**config.mk**
```make
export PLATFORM = asap7
export DESIGN_NAME = controle_saida_flat
export DESIGN_NICKNAME = d
export VERILOG_FILES = /design/src/rtl/saida_pkg.sv /design/src/rtl/controle_saida_if.sv /design/src/rtl/corrige_bcd.sv /design/src/rtl/controle_saida.sv /design/src/flat_wrapper.sv
export SDC_FILE = /design/constraint.sdc
export NUM_CORES = 1
export LEC_CHECK = 0
export ABC_CLOCK_PERIOD_IN_PS = 220
export BUFFER_PORTS_ARGS = -buffer_cell BUFx4_ASAP7_75t_R
export CAP_MARGIN = 20
export CORE_ASPECT_RATIO = 0.7
export CORE_MARGIN = 2
export CORE_UTILIZATION = 42
export CORNER = TC
export CTS_CLUSTER_DIAMETER = 40
export DETAILED_ROUTE_END_ITERATION = 16
export GPL_TIMING_DRIVEN = 1
export MAX_ROUTING_LAYER = M5
export PLACE_DENSITY = 0.63
export SYNTH_ARGS = -nofsm -noshare
export SYNTH_HDL_FRONTEND = slang
export SYNTH_HIERARCHICAL = 1
export SYNTH_MINIMUM_KEEP_SIZE = 0
export SYNTH_SLANG_ARGS = --single-unit
```
**constraint.sdc**
```tcl
# times in ps, capacitances in fF
create_clock -name clk -period 220 [get_ports clk]
set_input_delay 11 -clock clk [delete_from_list [all_inputs] [get_ports clk]]
set_output_delay 11 -clock clk [all_outputs]
set_load 1 [all_outputs]
```
**src/rtl/saida_pkg.sv**
```systemverilog
// Shared types and constants for the 5-digit BCD output sequencer.
// Also holds the leading-zero blanking helper.
package saida_pkg;

  typedef enum logic [1:0] {StIdle, StShift, StLatch} estado_e;

  localparam int unsigned NUM_DIGITS  = 5;
  localparam logic [4:0]  BLANK_RESET = 5'b11110;

  // Bit k is set when digit k and every digit above it are zero; the units digit is never blanked.
  function automatic logic [4:0] calc_apaga(input logic [19:0] bcd);
    logic [4:0] mask;
    logic       zero;
    mask = '0;
    zero = 1'b1;
    for (int k = 4; k >= 1; k--) begin
      zero    = zero && (bcd[4*k +: 4] == 4'd0);
      mask[k] = zero;
    end
    return mask;
  endfunction

endpackage

```
**src/rtl/controle_saida_if.sv**
```systemverilog
// Print-request handshake and registered digit outputs between the core and the display path.
interface controle_saida_if #(
  parameter int unsigned DATA_WIDTH = 16
);
  logic                  imprime;
  logic                  limpa;
  logic [DATA_WIDTH-1:0] data;
  logic                  pronto;
  logic                  atualizado;
  logic [3:0]            dezenaMilhar;
  logic [3:0]            unidadeMilhar;
  logic [3:0]            centena;
  logic [3:0]            dezena;
  logic [3:0]            unidade;
  logic [4:0]            apaga;

  modport master (
    output imprime, limpa, data,
    input  pronto, atualizado, dezenaMilhar, unidadeMilhar, centena, dezena, unidade, apaga
  );

  modport slave (
    input  imprime, limpa, data,
    output pronto, atualizado, dezenaMilhar, unidadeMilhar, centena, dezena, unidade, apaga
  );
endinterface

```
**src/rtl/corrige_bcd.sv**
```systemverilog
// Double-dabble correction cell: adds 3 to a BCD nibble that is 5 or more.
module corrige_bcd (
  input  logic [3:0] entrada,
  output logic [3:0] saida
);
  always_comb begin
    saida = entrada;
    if (entrada >= 4'd5) saida = entrada + 4'd3;
  end
endmodule

```
**src/rtl/controle_saida.sv**
```systemverilog
// Serial binary-to-BCD sequencer: one double-dabble step per clock, digits latched only
// once the conversion completes, plus leading-zero blank mask and update pulse.
module controle_saida
  import saida_pkg::*;
#(
  parameter int unsigned DATA_WIDTH = 16
) (
  input logic              clk,
  input logic              rst_n,
  controle_saida_if.slave  bus
);

  localparam logic [4:0] LastCnt = 5'(DATA_WIDTH - 1);

  estado_e               state_q, state_d;
  logic [DATA_WIDTH-1:0] shift_q, shift_d;
  logic [19:0]           bcd_q, bcd_d;
  logic [19:0]           bcd_corr;
  logic [4:0]            cnt_q, cnt_d;
  logic [19:0]           digits_q, digits_d;
  logic [4:0]            apaga_q, apaga_d;
  logic                  atual_q, atual_d;

  for (genvar g = 0; g < NUM_DIGITS; g++) begin : g_corr
    corrige_bcd u_corr (
      .entrada (bcd_q[4*g +: 4]),
      .saida   (bcd_corr[4*g +: 4])
    );
  end

  always_comb begin
    state_d  = state_q;
    shift_d  = shift_q;
    bcd_d    = bcd_q;
    cnt_d    = cnt_q;
    digits_d = digits_q;
    apaga_d  = apaga_q;
    atual_d  = 1'b0;

    unique case (state_q)
      StIdle: begin
        if (bus.imprime) begin
          shift_d = bus.data;
          bcd_d   = '0;
          cnt_d   = '0;
          state_d = StShift;
        end
      end
      StShift: begin
        {bcd_d, shift_d} = {bcd_corr, shift_q} << 1;
        cnt_d            = cnt_q + 5'd1;
        if (cnt_q == LastCnt) state_d = StLatch;
      end
      StLatch: begin
        digits_d = bcd_q;
        apaga_d  = calc_apaga(bcd_q);
        atual_d  = 1'b1;
        state_d  = StIdle;
      end
      default: state_d = StIdle;
    endcase

    // Clear wins over everything, including a simultaneous print request.
    if (bus.limpa) begin
      digits_d = '0;
      apaga_d  = BLANK_RESET;
      atual_d  = 1'b1;
      state_d  = StIdle;
    end
  end

  always_ff @(posedge clk or negedge rst_n) begin
    if (!rst_n) begin
      state_q  <= StIdle;
      shift_q  <= '0;
      bcd_q    <= '0;
      cnt_q    <= '0;
      digits_q <= '0;
      apaga_q  <= BLANK_RESET;
      atual_q  <= 1'b0;
    end else begin
      state_q  <= state_d;
      shift_q  <= shift_d;
      bcd_q    <= bcd_d;
      cnt_q    <= cnt_d;
      digits_q <= digits_d;
      apaga_q  <= apaga_d;
      atual_q  <= atual_d;
    end
  end

  assign bus.pronto        = (state_q == StIdle);
  assign bus.atualizado    = atual_q;
  assign bus.dezenaMilhar  = digits_q[19:16];
  assign bus.unidadeMilhar = digits_q[15:12];
  assign bus.centena       = digits_q[11:8];
  assign bus.dezena        = digits_q[7:4];
  assign bus.unidade       = digits_q[3:0];
  assign bus.apaga         = apaga_q;

endmodule

```
**src/flat_wrapper.sv**
```systemverilog
// flat-port wrapper written by rule: the top's interface ports become plain ports
module controle_saida_flat import saida_pkg::*;
#(
  parameter int unsigned DATA_WIDTH = 16
)
  (clk, rst_n, bus_imprime, bus_limpa, bus_data, bus_pronto, bus_atualizado, bus_dezenaMilhar, bus_unidadeMilhar, bus_centena, bus_dezena, bus_unidade, bus_apaga);
  controle_saida_if #(.DATA_WIDTH(DATA_WIDTH)) bus_i ();
  input logic clk;
  input logic rst_n;
  input wire logic [$bits(bus_i.imprime)-1:0] bus_imprime;
  input wire logic [$bits(bus_i.limpa)-1:0] bus_limpa;
  input wire logic [$bits(bus_i.data)-1:0] bus_data;
  output wire logic [$bits(bus_i.pronto)-1:0] bus_pronto;
  output wire logic [$bits(bus_i.atualizado)-1:0] bus_atualizado;
  output wire logic [$bits(bus_i.dezenaMilhar)-1:0] bus_dezenaMilhar;
  output wire logic [$bits(bus_i.unidadeMilhar)-1:0] bus_unidadeMilhar;
  output wire logic [$bits(bus_i.centena)-1:0] bus_centena;
  output wire logic [$bits(bus_i.dezena)-1:0] bus_dezena;
  output wire logic [$bits(bus_i.unidade)-1:0] bus_unidade;
  output wire logic [$bits(bus_i.apaga)-1:0] bus_apaga;
  assign bus_i.imprime = bus_imprime;
  assign bus_i.limpa = bus_limpa;
  assign bus_i.data = bus_data;
  assign bus_pronto = bus_i.pronto;
  assign bus_atualizado = bus_i.atualizado;
  assign bus_dezenaMilhar = bus_i.dezenaMilhar;
  assign bus_unidadeMilhar = bus_i.unidadeMilhar;
  assign bus_centena = bus_i.centena;
  assign bus_dezena = bus_i.dezena;
  assign bus_unidade = bus_i.unidade;
  assign bus_apaga = bus_i.apaga;
  controle_saida #(.DATA_WIDTH(DATA_WIDTH)) u_core (.clk(clk), .rst_n(rst_n), .bus(bus_i));
endmodule
```
==> impl_summary.md <==
Run status
The run finished, with violations left. The final reports fail on setup timing.

Final layout
The fraction of layout cells with a size suffix above 1 is 0.3835. Relative to the synthesized area, the layout overhead comes to 33.22%. In the final design database the tool counted around 550 nets. The library cells used most frequently in the layout, excluding fill and tap cells, are DFFASRHQNx1_ASAP7_75t_R, TIEHIx1_ASAP7_75t_R, INVx1_ASAP7_75t_R. The number of antenna diodes in the final layout is 0.

Floorplanning
The count of pins on the block boundary is 47. From left edge to right edge, the die measures about 17 um. The initial utilization of the core area, before any placement, comes to 0.4377.

The die height is between 10 and 15 um. The floorplan has 33 rows. The overall die area is around 230 um^2. The total area inside the core boundary comes to 116.9 um^2.

Global route
The largest net degree at the start of global routing is 29. The global-route wire length before repair is approximately 1.8 mm. The via count of the first global-routing pass is approximately 3700. The overall track demand over capacity in global routing is 0.07781. The aggregate global routing overflow is 0.

Timing
The final hold slack is between 8 and 9 ps. Setup repair after global routing could not meet its margin everywhere. Based on the critical path, the design can be clocked at up to approximately 4500 MHz. The worst max-slew margin expressed relative to the limit is 0.5632. The final number of hold-violating endpoints is 0.

Of the available clock period, the critical path in the final layout requires 1.018. For the pin with the worst max-slew slack, the measured transition is between 100 and 150 ps. The minimum clock period after layout is 224.0 ps. The max-slew violation count is 0. Setup violations remaining at the end of the flow were counted as 4. The clock arrives with 3.948 ps of skew.

The worst setup margin is -4.038 ps.

Clock tree
Buffers inserted during clock tree synthesis total 9. The tree built by TritonCTS fans out to just under 70 sinks. The root buffer cell chosen for the clock tree is BUFx4_ASAP7_75t_R. The buffer depth of the longest clock path is 2.

The clock latency on the worst-skew pair is roughly 63 ps. After clock tree synthesis, the clock-pin slew on the worst setup and hold paths is about 23 ps. TritonCTS built the clock tree. The level count of the clock H-tree is 3.

Worst hold path
The worst min-delay path startpoint is bus_data[0]. The worst min-delay path category is in -> reg. The worst hold path passes through 4 cells.

The worst hold path terminates at u_core/shift_q[0].

Placement
The congestion estimate from routability-driven global placement came to between 0.5 and 0.6. Detailed placement finished with a half-perimeter wire length of between 700 and 800 um. Port buffering added 45 buffers. The pre-CTS setup slack is -6.804 ps.

Worst setup path
The endpoint arrival time on the critical path is ~270 ps. The class of the most critical setup path is reg -> reg. The setup check on the worst reg-to-reg path leaves a slack of -4 ps.

The startpoint identified for the worst register-to-register timing path is u_core/bcd_q[17]. The worst setup path is launched from a flop. STA classifies the critical path endpoint as a flop. Data on the critical path is required at its endpoint by between 200 and 300 ps. The maximum fanout along the worst path is 2. The worst reg2reg path depth is 4.

The endpoint of the most critical register-to-register path is u_core/bus.apaga[1].

Synth
Counting every instance in the synthesized netlist gives 349. The count of warnings emitted by yosys is 38. The average cell area after synthesis is ~0.15 um^2. The synthesized area is 51.18 um^2.

Drt
The first detailed-routing pass ran for 4 iterations. For this run, design rule violations remaining after detail routing come to 0. The total vias in the final route is a little under 4000.

The detailed router's first-iteration violation count is about 140. Using the TritonRoute via totals, the vias-per-cell ratio works out to 6.538. The routed design has ~1.1 mm of wire. After detailed routing, the average wire length per cell comes to 1.818 um. The detail route stage leaves a number of antenna-violating nets equal to 0.

Run
The count of maximum capacitance violations is 0.

Power and ir drop
For this design the static power due to leakage is roughly 57 nW. Power spread over the standard cell area amounts to approximately 10000 nW/um^2. The maximum vdd drop is between 3 and 4 mV.
==> metrics by stage <==
step                power, mW  instances  instance area, um^2  setup TNS, ps    util
floorplan              0.3812        416                54.16              0       -
global placement       0.4183        546                62.94         -69.45  0.5383
detailed placement     0.4201        546                62.94         -123.0  0.5383
CTS                    0.6845        589                67.17         -2.514  0.5745
global route           0.7107        598                68.18         -59.33  0.5831
finish                 0.6866        598                68.18         -6.078  0.5831
==> metal layers <==
layer | track usage | wire (um)
M2 | 0.1332 | 424
M3 | 0.1157 | 521
M4 | 0.02339 | 100
M5 | 0.01966 | 41
M6 | - | 0
M7 | - | 0
==> sequential cells by signal (all words and copies together), names as in the netlist <==
register and cells:
u_core/bcd_q 20, u_core/digits_q 20, u_core/cnt_q 5, u_core/shift_q 16, u_core/state_q 2, u_core/bus.atualizado 1
u_core/bus.apaga 4
==> power by group <==
| part | switching [mW] | internal [mW] | leakage [nW] |
|---|---|---|---|
| clock | 0.139 | 0.121 | 2.12 |
| sequential | 0.0161 | 0.266 | 10.6 |
| combinational | 0.0743 | 0.0696 | 44.5 |
| total | 0.229 | 0.457 | 57.3 |
==> repair_timing <==
item	CTS	global route
hold buffers	21	1
endpoints found under the hold margin	45	1
pin swaps	0	2
setup endpoints to repair	25	36
gates cloned	2	0
setup buffers	4	8
resized for setup	14	7
==> worst max-delay path, stage by stage, from the launching register on <==
cell and delay [ps]:
DFFASRHQNx1_ASAP7_75t_R 62, AND4x1_ASAP7_75t_R 36, AND5x1_ASAP7_75t_R 44, AND5x2_ASAP7_75t_R 37, AO221x2_ASAP7_75t_R 28
==> final cells by class <==
cell class	instances	area [um^2]
Sequential cell	68	25.78
Clock inverter	5	0.3937
Timing Repair Buffer	124	11.97
Clock buffer	11	1.327
Multi-Input combinational cell	179	20.28
Tie cell	69	3.018
Inverter	76	3.485
Tap cell	66	1.925
Fill cell	643	48.74
==> worst max-delay path by stage <==
stage                               end              start  depth (start not counted)  slack [ps]
finish              u_core/bus.apaga[1]   u_core/bcd_q[17]                          4          -4
global route        u_core/bus.apaga[1]   u_core/bcd_q[17]                          4          -8
CTS                 u_core/bus.apaga[1]   u_core/bcd_q[17]                          4          -3
detailed placement  u_core/digits_q[19]  u_core/state_q[0]                          4          -7
global placement    u_core/digits_q[19]  u_core/state_q[0]                          4          -6
floorplan           u_core/bus.apaga[1]   u_core/bcd_q[16]                          4         0.1
Power figures use the tool's default switching activity.
